## src/rtl/imem_loader.sv

```systemverilog
// imem_loader: boot-time instruction memory writer.
// Takes a length-prefixed byte stream (16-bit word count, high byte first,
// then big-endian words) and writes consecutive words starting at BASE_ADDR.
// The CPU is held until the last word has been committed.
//
// state  | meaning
// -------+-----------------------------------------------------------
// LEN_HI | waiting for high byte of the word count
// LEN_LO | waiting for low byte of the word count; decides next step
// DATA   | collecting the four bytes of the current word
// WRITE  | single-cycle memory write of the assembled word
// DONE   | load complete, CPU released, stream ignored
// ERR    | word count exceeded MAX_WORDS, CPU held until reset
module imem_loader #(
    parameter logic [31:0] BASE_ADDR = 32'h0000_0000,
    parameter int          MAX_WORDS = 1024
) (
    input  logic        clk,
    input  logic        reset,
    input  logic [7:0]  byteIn,
    input  logic        byteValid,
    output logic        byteReady,
    output logic [31:0] memAddr,
    output logic [31:0] memDIn,
    output logic        memWe,
    output logic        cpuHold,
    output logic        done,
    output logic        err
);

    typedef enum logic [2:0] {
        LEN_HI,
        LEN_LO,
        DATA,
        WRITE,
        DONE,
        ERR
    } state_t;

    state_t      state;
    logic [15:0] count;
    logic [15:0] wordIdx;
    logic [1:0]  byteCnt;
    logic [23:0] shiftReg;   // first three bytes of the word in flight

    logic        accept;
    logic [15:0] lenFull;

    assign accept  = byteValid && byteReady;
    assign lenFull = {count[15:8], byteIn};

    // Status outputs decoded purely from the state register
    assign byteReady = (state == LEN_HI) || (state == LEN_LO) || (state == DATA);
    assign cpuHold   = (state != DONE);
    assign done      = (state == DONE);
    assign err       = (state == ERR);

    // Loader FSM with registered memory write port
    always_ff @(posedge clk or posedge reset) begin
        if (reset) begin
            state    <= LEN_HI;
            count    <= 16'd0;
            wordIdx  <= 16'd0;
            byteCnt  <= 2'd0;
            shiftReg <= 24'd0;
            memAddr  <= BASE_ADDR;
            memDIn   <= 32'd0;
            memWe    <= 1'b0;
        end else begin
            memWe <= 1'b0;
            case (state)
                LEN_HI: begin
                    if (accept) begin
                        count[15:8] <= byteIn;
                        state       <= LEN_LO;
                    end
                end
                LEN_LO: begin
                    if (accept) begin
                        count[7:0] <= byteIn;
                        if (lenFull == 16'd0) begin
                            state <= DONE;
                        end else if (32'(lenFull) > MAX_WORDS) begin
                            state <= ERR;
                        end else begin
                            state   <= DATA;
                            byteCnt <= 2'd0;
                            wordIdx <= 16'd0;
                        end
                    end
                end
                DATA: begin
                    if (accept) begin
                        shiftReg <= {shiftReg[15:0], byteIn};
                        byteCnt  <= byteCnt + 2'd1;
                        if (byteCnt == 2'd3) begin
                            state   <= WRITE;
                            memWe   <= 1'b1;
                            memDIn  <= {shiftReg, byteIn};
                            memAddr <= BASE_ADDR + {14'd0, wordIdx, 2'b00};
                        end
                    end
                end
                WRITE: begin
                    if (wordIdx + 16'd1 == count) begin
                        state <= DONE;
                    end else begin
                        wordIdx <= wordIdx + 16'd1;
                        state   <= DATA;
                    end
                end
                default: begin
                    // DONE and ERR are terminal until reset
                end
            endcase
        end
    end

endmodule

```

## config.mk

```make
export PLATFORM = ihp-sg13g2
export DESIGN_NAME = imem_loader
export DESIGN_NICKNAME = d
export VERILOG_FILES = /design/src/rtl/imem_loader.sv
export SDC_FILE = /design/constraint.sdc
export NUM_CORES = 1
export LEC_CHECK = 0
export ABC_CLOCK_PERIOD_IN_PS = 5500
export BUFFER_PORTS_ARGS = -buffer_cell sg13g2_buf_1
export CORE_MARGIN = 25
export CORE_UTILIZATION = 30
export DETAILED_ROUTE_END_ITERATION = 6
export PLACE_DENSITY_LB_ADDON = 0.05
export RECOVER_POWER = 100
export SLEW_MARGIN = 0
export SYNTH_ARGS = -nofsm -noshare
export SYNTH_HDL_FRONTEND = slang
export SYNTH_SLANG_ARGS = --single-unit
```

## constraint.sdc

```tcl
create_clock -name clk -period 5.5 [get_ports clk]
set_input_delay 0.825 -clock clk [delete_from_list [all_inputs] [get_ports clk]]
set_output_delay 0.825 -clock clk [all_outputs]
set_load 0.02 [all_outputs]
```

=== Word-level counts from Yosys, hierarchy flattened ===
Cells that the tools add are included.

* Register bits: 110
* Input port bits: 11
* Output and inout bits: 69
* Word-level logic and storage cells: 63

* $add $sub $neg: 2
* $lt $le $gt $ge: 1
* Eq/ne operators: 15
* Muxes and demuxes: 21
* Reduce and logical (&&, ||, !) cells: 15

{| class="wikitable"
|+ Operator list
! cell !! count
|-
| 16-bit 2-to-1 mux || 4
|-
| 16-bit case mux with 2 select lines || 1
|-
| 3-bit 2-to-1 mux || 7
|-
| 16-bit by 1-bit adder with 16-bit output, second input constant || 1
|-
| 16-bit == test || 1
|-
| 16-bit by 11-bit greater-than comparator with 1-bit output, second input constant || 1
|-
| 16-bit zero test || 1
|-
| 5-bit AND reduction || 3
|-
| 2-bit != test, second input constant || 6
|-
| 3-bit case mux with 4 select lines || 1
|-
| 2-bit 2-to-1 mux || 4
|-
| 3-bit by 2-bit == test with 1-bit output, second input constant || 2
|-
| 3-bit == test, second input constant || 2
|-
| 2-bit AND reduction || 3
|-
| 2-bit case mux with 2 select lines || 1
|-
| 2-bit nonzero test || 2
|-
| 4-bit nonzero test || 1
|-
| 3-bit by 1-bit == test with 1-bit output, second input constant || 1
|-
| 3-bit zero test || 1
|-
| 1-bit 2-to-1 mux || 3
|-
| 3-bit != test, second input constant || 1
|-
| 3-bit AND reduction || 1
|-
| 2-bit by 1-bit adder with 2-bit output, second input constant || 1
|-
| 2-bit == test, second input constant || 1
|-
| other kinds (3) || 4
|}

=== Depth between registers and ports, before layout ===
Gate-level depths: netlist (run 1).

* Depth in word-level cells: 6
* Mapped depth: 13
* Depth with buffers taken out: 8

=== Worst setup path after synthesis (run 1) ===
OpenSTA, ideal clock, no wires.

* Path type: input -> register
* Start: input port byteIn[0]
* End: register wordIdx[3]
* Setup time: 128 ps
* Arrival time: 1840 ps
* Data required time: 5372 ps
* Slack: 3532 ps
* Cell stages on the path: 9
* Path through: nor4_1 -> nand3_1 -> nor2_1 -> mux2_1 -> nor2_1 -> nor2_1 -> buf_1 -> a21oi_1 -> o21ai_1

* Cells in the longest elaborated chain, start to end: 3

{| class="wikitable"
|+ RTL lines
! element !! RTL line !! source
|-
| start, declared || 20 || <nowiki>input logic [7:0] byteIn,</nowiki>
|-
| 16-bit by 11-bit greater-than comparator with 1-bit output or 16-bit zero test (tied branches) || 83, 81 ||
|-
| 2-bit != test (no source line) || - ||
|-
| 5-bit AND reduction (no source line) (*) || - ||
|-
| end signal, assigned || 108 || <nowiki>wordIdx <= wordIdx + 16'd1;</nowiki>
|-
| end, declared || 42 || <nowiki>logic [15:0] wordIdx;</nowiki>
|}

Every way passes the cells marked *; elsewhere a longest branch is shown, timed or not.
A chain may end at the register's enable or synchronous reset.

=== Worst setup path after layout (run 1) ===
* Start: register wordIdx[2]
* End: register wordIdx[5]

* Cells in the longest elaborated chain, start to end: 4

{| class="wikitable"
|+ RTL lines
! element !! RTL line !! source
|-
| 16-bit by 1-bit adder with 16-bit output (*) || 105, 108 ||
|-
| 16-bit == test || 105 || <nowiki>if (wordIdx + 16'd1 == count) begin</nowiki>
|-
| 2-bit != test (no source line) || - ||
|-
| 5-bit AND reduction (no source line) || - ||
|}

Every way passes the cells marked *; elsewhere a longest branch is shown, timed or not. The select of a mux whose other input is x is not followed.

==> qor.csv, run 1 <==
stage,metric,value,unit
pwr,switchingPower,0.257,mW
detailed_routing,drt_iter0_markers,161,
pwr,switching_share,0.145,
yosys,synth-seq-cells,110,
cts,cts_resized,0,
detailed_routing,routed-via-count,3668,
yosys,synthCells,487,
min_path,min_to,memDIn[28],
yosys,yosys.area.top_type_share,0.542,
run_status,failed_checks,fanout limit,
yosys,synth_top_cell_by_area,dfrbpq_1,
yosys,syn_area,9940,µm²
yosys,synth_comb_area_leader,multiplexers,
min_path,hold_class,register to register,
sta,period_share,0.447,
cts,cts_inserted_buffers,17,
cells_and_area,final_nets,586,
critical_path,max_stage_delay,280,ps
sta,fin_tns_setup,0,ps
cells_and_area,fin_util,0.340,
critical_path,end_kind,register,
cells_and_area,drive_above_1_share,0.0435,
place,port_buffers,63,
critical_path,crit_slowest_cell,nand3_1,
pwr,combPwrFrac,0.019,
pwr,intPower,1.51,mW
sta,worst_slew_pin_slew,596,ps
sta,finClkSkew,3.07,ps
global_route,grt_pass1_vias,3922,
detailed_routing,dr_wl_metal3,9120,µm
sta,min_period,2460,ps
detailed_routing,drc,0,
yosys,synth_mux_area_frac,0.166,
sta,drv_fanout,1,
detailed_routing,drt_first_pass_iters,4,
detailed_routing,wl_metal4,156,µm
critical_path,crit_top_cell,buf_1,
critical_path,crit_chain,and3_1 > nand3_1 > buf_1 > or2_1 > a221oi_1 > a21o_1 > nor2_1 > buf_1 > buf_1 > or4_2 > nand3_1,
floorplan,num_tap_cells,0,
floorplan,core-area,32200,µm²
job,maxCapViolCount,0,
cts,cts_tree,built,
pwr,static-leakage-power,1390,nW
run_status,status,"complete, but fails checks",
critical_path,cp-start-kind,register,
pwr,sequentialPowerShare,0.605,
critical_path,r2r-end,wordIdx[5],
yosys,netlist_top_cells_area,"dfrbpq_1 54%, mux2_1 17%, buf_8 2.6%",
critical_path,arrival,2640,ps
min_path,hold_path_depth,1,
global_route,grt_usage,0.0498,
place,dp_hpwl,15300,µm
yosys,synth_compound_area_frac,0.0517,
sta,slew_headroom,0.762,
critical_path,r2r_cells,11,
pwr,irDropWorstVdd,2.09,mV
pwr,clock_power_share,0.376,
floorplan,dieHeight,232,µm
pwr,power.density,161,nW/µm²
critical_path,rr_startpoint,wordIdx[2],
yosys,yosysUniqueCellTypes,33,
detailed_routing,drtAntennaViolNets,0,
cts,insertion_delay,300,ps
cts,path_clk_slew,30,ps
place,place_congestion,0.506,
global_route,antenna_found_initial,0,
floorplan,ios,80,
yosys,synthXorXnorAreaFrac,0.0175,
cts,cts_root_buf,buf_8,
critical_path,cp.required,5680,ps
floorplan,die_w,232,µm
cts,cts_max_level,4,
cts,clockBufferDepth,2,
floorplan,die-area,53800,µm²
global_route,grt.overflow.total,0,
cells_and_area,diodes,0,
detailed_routing,wl_metal2,10400,µm
critical_path,path_class,register to register,
sta,setup_viol,0,
cts,holdBufCountCts,0,
global_route,grt_max_degree,17,
cts,clock-sinks,110,
global_route,grt_pass1_wl,29800,µm
sta,final-hold-violation-count,0,
detailed_routing,drt_wl_total,19700,µm
cells_and_area,syn2layout_area_growth,10.4,%
sta,fmax,407,MHz
floorplan,rows,47,
floorplan,initial_utilization,0.308,
sta,slew_violations,0,
cts,cts_setup_buffers,0,
yosys,synthSimpleGateAreaFrac,0.152,
cells_and_area,nFillCells,2035,
detailed_routing,viasPerCell,6.38,
sta,grt_setup_unrepaired,no,
yosys,synth_warnings,1,
yosys,post_synth.cell_area_avg,20.4,µm²
min_path,hp-start,memDIn[28],
detailed_routing,wl_per_cell,34.3,µm
critical_path,r2r_setup_slack,3040,ps
yosys,synth-seq-area-share,0.542,
critical_path,crit_path_max_fanout,8,
worst max-delay path: cells and delay by family (launching register included):
family	cells	cell delay, ps
simple gates	6	1120
flops	1	260
compound gates	2	400
buf+inv	3	550
worst max-delay path by stage:
stage	startpoint	end	slack, ps	depth (start not counted)
finish	wordIdx[2]	wordIdx[5]	3040	11
global route	wordIdx[2]	wordIdx[8]	2770	10
CTS	byteValid	memDIn[27]	3060	8
detailed placement	byteValid	memDIn[27]	2730	8
global placement	byteValid	memDIn[19]	2820	8
floorplan	reset	byteCnt[0]	2580	1
power groups by stage:
| stage | combinational (mW) | sequential, mW | clock [mW] |
|---|---|---|---|
| 2_1_floorplan | 0.0237 | 1.08 | 0 |
| 3_3_place_gp | 0.0336 | 1.08 | 0 |
| 3_5_place_dp | 0.0339 | 1.08 | 0 |
| 4_1_cts | 0.0340 | 1.07 | 0.680 |
| 5_1_grt | 0.0382 | 1.07 | 0.710 |
| 6_report | 0.0339 | 1.07 | 0.665 |
logic make-up after synthesis:
logic type / Yosys count
other cells: 1
mux: 91
flops: 110
xor+xnor: 12
simple gates: 156
buf+inv: 67
compound gates: 50
through the flow:
step / instances / instance area (µm²) / total power, mW / hold WS (ps) / worst slack (ps)
floorplan: 502 / 10000 / 1.11 / 290 / 2580
global placement: 556 / 10200 / 1.11 / 306 / 2820
detailed placement: 556 / 10200 / 1.11 / 308 / 2730
CTS: 575 / 11000 / 1.79 / 316 / 3060
global route: 575 / 11000 / 1.82 / 321 / 2770
finish: 575 / 11000 / 1.77 / 312 / 3040
final cells by class:
| cell class | count | area (µm²) | area share |
|---|---|---|---|
| sequential | 110 | 5390 | 0.491 |
| multi-input combinational | 309 | 3850 | 0.351 |
| timing repair buffer | 110 | 798 | 0.0728 |
| clock buffer | 17 | 749 | 0.0683 |
| tie | 16 | 116 | 0.0106 |
| inverter | 11 | 59.9 | 0.00546 |
| clock inverter | 2 | 10.9 | 0.000992 |
per-layer routing:
| metal | vias up | part of all wire | global-route usage |
|---|---|---|---|
| Metal1 | 1947 | - | - |
| Metal5 | - | 0 | 0 |
| Metal2 | 1695 | 0.53 | 0.121 |
| Metal4 | 0 | 0.0079 | 0 |
| Metal3 | 26 | 0.46 | 0.0826 |
cell usage in the layout, fill, tap and decap left out, types with 5 or more instances in the layout:
cell	synthesis	final
dfrbpq_1	110	110
buf_1	35	110
mux2_1	91	91
nand3_1	24	24
nand2_1	24	24
o21ai_1	22	22
nor2_1	19	20
tielo	1	16
buf_16	0	16
inv_1	11	13
and2_1	12	12
nand4_1	12	12
a21oi_1	12	12
nor2b_1	10	10
xnor2_1	9	9
nor3_1	9	9
nand2b_1	8	8
or2_1	7	7
a21o_1	7	7
or4_1	6	6
nor4_1	6	6
a221oi_1	5	5
or4_2	5	5
synth_stat cells:
cell type / count
nor2_2: 1
buf_4: 4
nor2_1: 19
a21o_1: 7
or4_2: 5
or2_1: 7
buf_8: 11
nor3_1: 9
inv_1: 11
nand3_1: 24
buf_1: 35
dfrbpq_1: 110
xor2_1: 3
nor4_2: 2
buf_2: 6
a22oi_1: 4
a221oi_1: 5
and2_1: 12
nand4_1: 12
a21oi_1: 12
nand2b_1: 8
nand2_1: 24
xnor2_1: 9
or3_2: 1
or4_1: 6
and4_1: 4
o21ai_1: 22
nor2b_1: 10
mux2_1: 91
tielo: 1
nor4_1: 6
nand3b_1: 4
and3_1: 2
state kept, by name (all words and copies together) (netlist names):
name and cells:
memDIn 32, shiftReg 24, count 16, memAddr 16, wordIdx 16, state 3
byteCnt 2, memWe 1
Power figures use the tool's default switching activity.
==> run 2: changes to the inputs <==
ABC_AREA = 1   (was default)
ABC_CLOCK_PERIOD_IN_PS = 2080   (was 5500)
clock period = 2.08 ns   (was 5.5 ns; I/O delays follow)
==> qor.csv, run 2 <==
stage,metric,value,unit
yosys,syn_area,9100,µm²
critical_path,crit_chain,inv_1 > nor3_2 > nand4_1 > nor3_2 > nand4_1 > buf_2 > nor3_2 > nand2_2 > nand2_2 > xor2_1 > buf_1 > nand3_1 > nand2_2 > inv_4 > buf_8 > nand2b_1 > nand2_2,
critical_path,r2r_cells,17,
cts,clockBufferDepth,2,
global_route,antenna_found_initial,0,
floorplan,ios,80,
job,maxCapViolCount,0,
floorplan,initial_utilization,0.309,
critical_path,cp-start-kind,register,
yosys,yosysUniqueCellTypes,24,
pwr,p_total,4.64,mW
sta,slew_violations,0,
min_path,min_to,byteCnt[0],
place,place_inst,683,
yosys,synth_warnings,1,
cells_and_area,largest_register_ffs,32,
global_route,grt_pass1_wl,28800,µm
sta,drv_fanout,1,
sta,finClkSkew,6.60,ps
pwr,static-leakage-power,1200,nW
critical_path,r2r-end,wordIdx[4],
cells_and_area,diodes,0,
critical_path,end_kind,register,
cells_and_area,top_register,memDIn,
cells_and_area,syn2layout_area_growth,20.5,%
global_route,grt_pass1_vias,4223,
detailed_routing,drt_iter0_markers,150,
global_route,grt.overflow.total,0,
yosys,netlist_top_cells_area,"dfrbpq_1 59%, nand2_1 9.6%, a21oi_1 4.4%",
detailed_routing,viasPerCell,5.56,
cells_and_area,final_common_cell,buf_1,
floorplan,dieHeight,224,µm
cts,cts_tree,built,
min_path,hp-start,byteValid,
sta,period_share,0.965,
detailed_routing,routed-via-count,3967,
critical_path,cp.depth,17,
global_route,grt_max_degree,17,
yosys,synthCells,552,
yosys,yosys.area.top_type_share,0.592,
sta,worst_slew_pin_slew,276,ps
cts,cts_max_level,4,
cells_and_area,drive_above_1_share,0.0798,
run_status,failed_checks,fanout limit,
critical_path,crit_path_max_fanout,8,
critical_path,max_stage_delay,200,ps
run_status,status,"complete, but fails checks",
cells_and_area,final_cell_mix,"158 x buf_1, 107 x nand2_1, 107 x dfrbpq_1",
pwr,irDropWorstVdd,4.78,mV
critical_path,crit_family,simple AND/OR/NAND/NOR gates,
cts,insertion_delay,310,ps
yosys,yosysMostFrequentCell,nand2_1,
yosys,synth_top_cell_by_area,dfrbpq_1,
yosys,synth-seq-cells,110,
critical_path,crit_top_cell,nand2_2,
floorplan,die_w,224,µm
sta,min_period,2010,ps
critical_path,arrival,2200,ps
sta,fmax,498,MHz
cts,cts_inserted_buffers,17,
floorplan,die-area,50300,µm²
sta,setup_ws,72.3,ps
cts,holdBufCountCts,0,
yosys,post_synth.cell_area_avg,16.5,µm²
detailed_routing,drtAntennaViolNets,0,
detailed_routing,wl_per_cell,26.1,µm
cts,cts_root_buf,buf_8,
critical_path,r2r_setup_slack,70,ps
cts,path_clk_slew,30,ps
global_route,grt_usage,0.0507,
place,place_congestion,0.510,
critical_path,path_class,register to register,
cells_and_area,fin_util,0.372,
critical_path,cp.required,2270,ps
sta,setup_viol,0,
detailed_routing,drc,0,
sta,final-hold-violation-count,0,
floorplan,num_tap_cells,0,
place,port_buffers,63,
place,place_ws,14.7,ps
cells_and_area,final_cell_count_no_fill,714,
detailed_routing,drt_first_pass_iters,4,
yosys,synth-seq-area-share,0.592,
min_path,hold_path_depth,3,
yosys,ys_top_cells_by_count,"121 x nand2_1, 110 x dfrbpq_1, 59 x inv_1",
detailed_routing,drt_wl_total,18700,µm
place,dp_hpwl,14900,µm
pwr,power.density,423,nW/µm²
floorplan,rows,45,
floorplan,core-area,29500,µm²
yosys,synth_flop_cell,dfrbpq_1,
sta,grt_setup_unrepaired,yes,
cells_and_area,reg_top3,"memDIn: 32 flops, shiftReg: 24 flops",
detailed_routing,wl_metal2,9420,µm
min_path,hold_class,input pin to register,
critical_path,path_buf_inv,5,
sta,slew_headroom,0.890,
detailed_routing,dr_wl_metal3,9050,µm
cells_and_area,final_nets,725,
critical_path,crit_slowest_cell,dfrbpq_2,
critical_path,rr_startpoint,wordIdx[2],
cts,clock-sinks,110,
detailed_routing,wl_metal4,177,µm
sta,fin_tns_setup,0,ps
-- run 2: what timing repair did --
action	CTS	global route
gates resized for setup	0	24
setup endpoints to repair	3	18
endpoints found under the hold margin	0	0
setup buffers	1	12
pin swaps	0	5
-- run 2: how the worst max path moves through the flow --
stage | from | endpoint | slack [ps]
after global routing | wordIdx[0] | wordIdx[12] | -100
after floorplan | wordIdx[1] | wordIdx[10] | 260
after global placement | wordIdx[0] | wordIdx[2] | 3
final | wordIdx[2] | wordIdx[4] | 70
after CTS | wordIdx[0] | wordIdx[12] | 20
after detailed placement | wordIdx[0] | wordIdx[2] | 10
-- run 2: final cells by class --
cell class                 instances  area [µm²]
clock buffer                      17         749
clock inverter                     2        10.9
fill                            1933       18500
inverter                          60         334
multi-input combinational        343        3100
sequential                       110        5390
tie                               16         116
timing repair buffer             166        1260
-- run 2: worst register-to-register path, stage by stage (launching register included) --
cell and delay, ps:
dfrbpq_2 200, inv_1 50, nor3_2 130, nand4_1 190, nor3_2 130, nand4_1 110, buf_2 120, nor3_2 150
nand2_2 100, nand2_2 60, xor2_1 120, buf_1 90, nand3_1 130, nand2_2 70, inv_4 40, buf_8 80
nand2b_1 50, nand2_2 40
-- run 2: kinds of logic after synthesis --
kind of cell / after synthesis / share of synthesized area
compound gates: 87 / 0.0869
xor+xnor: 16 / 0.0255
buf+inv: 98 / 0.0736
flops: 110 / 0.592
mux: 10 / 0.0199
other cells: 1 / 0.000797
simple gates: 230 / 0.201
-- run 2: metal layers --
layer	global-route usage	share of wire
Metal3	0.0878	0.49
Metal4	0	0.0095
Metal5	0	0
Metal2	0.118	0.51
-- run 2: through the flow --
| step | cell area, µm² | hold WS, ps |
|---|---|---|
| 2_1_floorplan | 9210 | 261 |
| 3_3_place_gp | 10100 | 277 |
| 3_5_place_dp | 10100 | 274 |
| 4_1_cts | 10800 | 240 |
| 5_1_grt | 11000 | 266 |
| 6_report | 11000 | 268 |
-- run 2: power breakdown --
part	internal, mW	switching [mW]
Sequential	2.81	0
Clock	1.16	0.601
Combinational	0.0113	0.0592
Total	3.98	0.660
==> run 3: changes to the inputs <==
--- a/config.mk
+++ b/config.mk
@@ -15,3 +15,2 @@
 export RECOVER_POWER = 100
-export SLEW_MARGIN = 0
 export SYNTH_ARGS = -nofsm -noshare
==> constraint.sdc (replaced) <==
create_clock -name clk -period 2.08 [get_ports clk]
set_input_delay 0.416 -clock clk [delete_from_list [all_inputs] [get_ports clk]]
set_output_delay 0.416 -clock clk [all_outputs]
set_load 0.02 [all_outputs]
==> qor.csv, run 3 (synthesis gave the netlist of run 2 again) <==
stage,metric,value,unit
sta,drv_fanout,1,
detailed_routing,top_layer,Metal4,
cts,path_clk_slew,30,ps
place,place_congestion,0.509,
critical_path,max_stage_delay,200,ps
cts,clockBufferDepth,2,
detailed_routing,viasPerCell,5.52,
global_route,grt_max_degree,17,
global_route,antenna_found_initial,0,
critical_path,crit_family,simple AND/OR/NAND/NOR gates,
place,port_buffers,63,
sta,setup_viol,0,
min_path,hp-start,byteCnt[1],
sta,period_share,0.950,
cells_and_area,multiInputGateArea,3120,µm²
sta,fmax,506,MHz
sta,worst_slew_pin_slew,273,ps
cts,insertion_delay,310,ps
cts,clock-sinks,110,
job,maxCapViolCount,0,
cells_and_area,drive_above_1_share,0.0863,
cts,cts_tree,built,
cts,cts_max_level,4,
cells_and_area,top_register,memDIn,
detailed_routing,drtAntennaViolNets,0,
critical_path,crit_top_cell,nand2_2,
critical_path,cp.required,2270,ps
sta,min_period,1980,ps
detailed_routing,drt_iter0_markers,104,
detailed_routing,routed-via-count,3900,
floorplan,ios,80,
critical_path,crit_chain,nand2_2 > nor3_2 > nand4_1 > nor3_2 > nand4_1 > buf_2 > nor3_2 > nand2_2 > nand2_2 > xor2_1 > buf_1 > nand3_1 > nand2_2 > inv_4 > buf_8 > nand2b_1 > nand2_1,
run_status,failed_checks,fanout limit,
cts,holdBufCountCts,0,
floorplan,num_tap_cells,0,
global_route,grt_usage,0.0503,
cts,cts_inserted_buffers,17,
critical_path,end_kind,register,
critical_path,cp-start-kind,register,
detailed_routing,wl_per_cell,26.4,µm
cells_and_area,final_nets,718,
critical_path,rr_startpoint,wordIdx[0],
cells_and_area,final_cell_mix,"152 x buf_1, 107 x dfrbpq_1, 106 x nand2_1",
floorplan,initial_utilization,0.309,
detailed_routing,drt_wl_total,18700,µm
critical_path,path_class,register to register,
detailed_routing,dr_wl_metal3,8950,µm
cells_and_area,final_cell_count_no_fill,707,
place,place_inst,675,
detailed_routing,wl_metal4,34,µm
sta,slew_violations,0,
cts,cts_root_buf,buf_8,
cells_and_area,register_area,5390,µm²
sta,grt_setup_unrepaired,yes,
cells_and_area,largest_register_ffs,32,
critical_path,path_buf_inv,4,
sta,final-hold-violation-count,0,
critical_path,crit_slowest_cell,dfrbpq_2,
pwr,static-leakage-power,1200,nW
floorplan,rows,45,
cells_and_area,final_common_cell,buf_1,
critical_path,crit_path_max_fanout,8,
floorplan,die-area,50300,µm²
sta,fin_tns_setup,0,ps
cells_and_area,diodes,0,
global_route,grt_pass1_wl,28700,µm
global_route,grt.overflow.total,0,
floorplan,die_w,224,µm
cells_and_area,reg_top3,"memDIn: 32 flops, shiftReg: 24 flops",
run_status,status,"complete, but fails checks",
pwr,irDropWorstVdd,6.69,mV
place,dp_hpwl,14800,µm
sta,finClkSkew,15.2,ps
min_path,hold_class,register to register,
pwr,power.density,424,nW/µm²
global_route,grt_pass1_vias,4167,
critical_path,cp-startpoint,wordIdx[0],
detailed_routing,wl_metal2,9670,µm
floorplan,dieHeight,224,µm
critical_path,arrival,2160,ps
detailed_routing,drc,0,
cells_and_area,nFillCells,1937,
cells_and_area,syn2layout_area_growth,20.3,%
detailed_routing,drt_first_pass_iters,4,
sta,slew_headroom,0.891,
floorplan,core-area,29500,µm²
[run 3: changes by cell type in the layout (fill, tap and decap cells not counted), sizes merged]
cell	before	now
buf	183	176
[run 3: path summary, 6_finish.rpt]
kind                         endpoint  slack [ps]  cells after the start
max in group asynchronous  wordIdx[0]        1010                      4
hold / removal             byteCnt[1]         280                      2
setup / recovery           wordIdx[2]         100                     17
setup reg to reg           wordIdx[2]         100                     17
hold reg to reg            byteCnt[1]         280                      2
min in group asynchronous  memDIn[17]         500                      2
[run 3: cell type report]
type                    count  area share
clock buffers              17      0.0684
clock inverters             2    0.000994
inverters                  60      0.0305
multi-input cells         343       0.285
flip-flops and latches    110       0.493
tie cells                  16      0.0106
repair buffers            159       0.112
[run 3: worst min-delay path, cell delays in order (launching register included)]
cell and delay (ps):
dfrbpq_1 180, a21oi_1 50, a21oi_1 30
[run 3: power by group]
part	total, mW	internal [mW]	switching (mW)
logic	0.0693	0.0108	0.0584
registers	2.81	2.81	0
clock network	1.76	1.16	0.606
[run 3: metrics by stage]
| stage | setup WS [ps] | utilization | power [mW] | area (µm²) | hold WS, ps |
|---|---|---|---|---|---|
| 3_3_place_gp | 92.3 | 0.339 | 2.91 | 10000 | 275 |
| 2_1_floorplan | 263 | - | 2.88 | 9210 | 261 |
| 6_report | 105 | 0.371 | 4.64 | 10900 | 285 |
| 3_5_place_dp | 60.3 | 0.339 | 2.91 | 10000 | 276 |
| 5_1_grt | -51.4 | 0.371 | 4.77 | 10900 | 283 |
| 4_1_cts | 41.5 | 0.365 | 4.69 | 10800 | 286 |
[run 3: metal layers]
layer | up-vias | GRT usage
Metal1 | 2129 | -
Metal2 | 1761 | 0.115
Metal3 | 10 | 0.0888
Metal4 | 0 | 0
Metal5 | - | 0
[run 3: repair_timing]
item                       4_1_cts  5_1_grt
gates resized for setup          0       29
setup buffers                    0       15
setup endpoints to repair        0       18
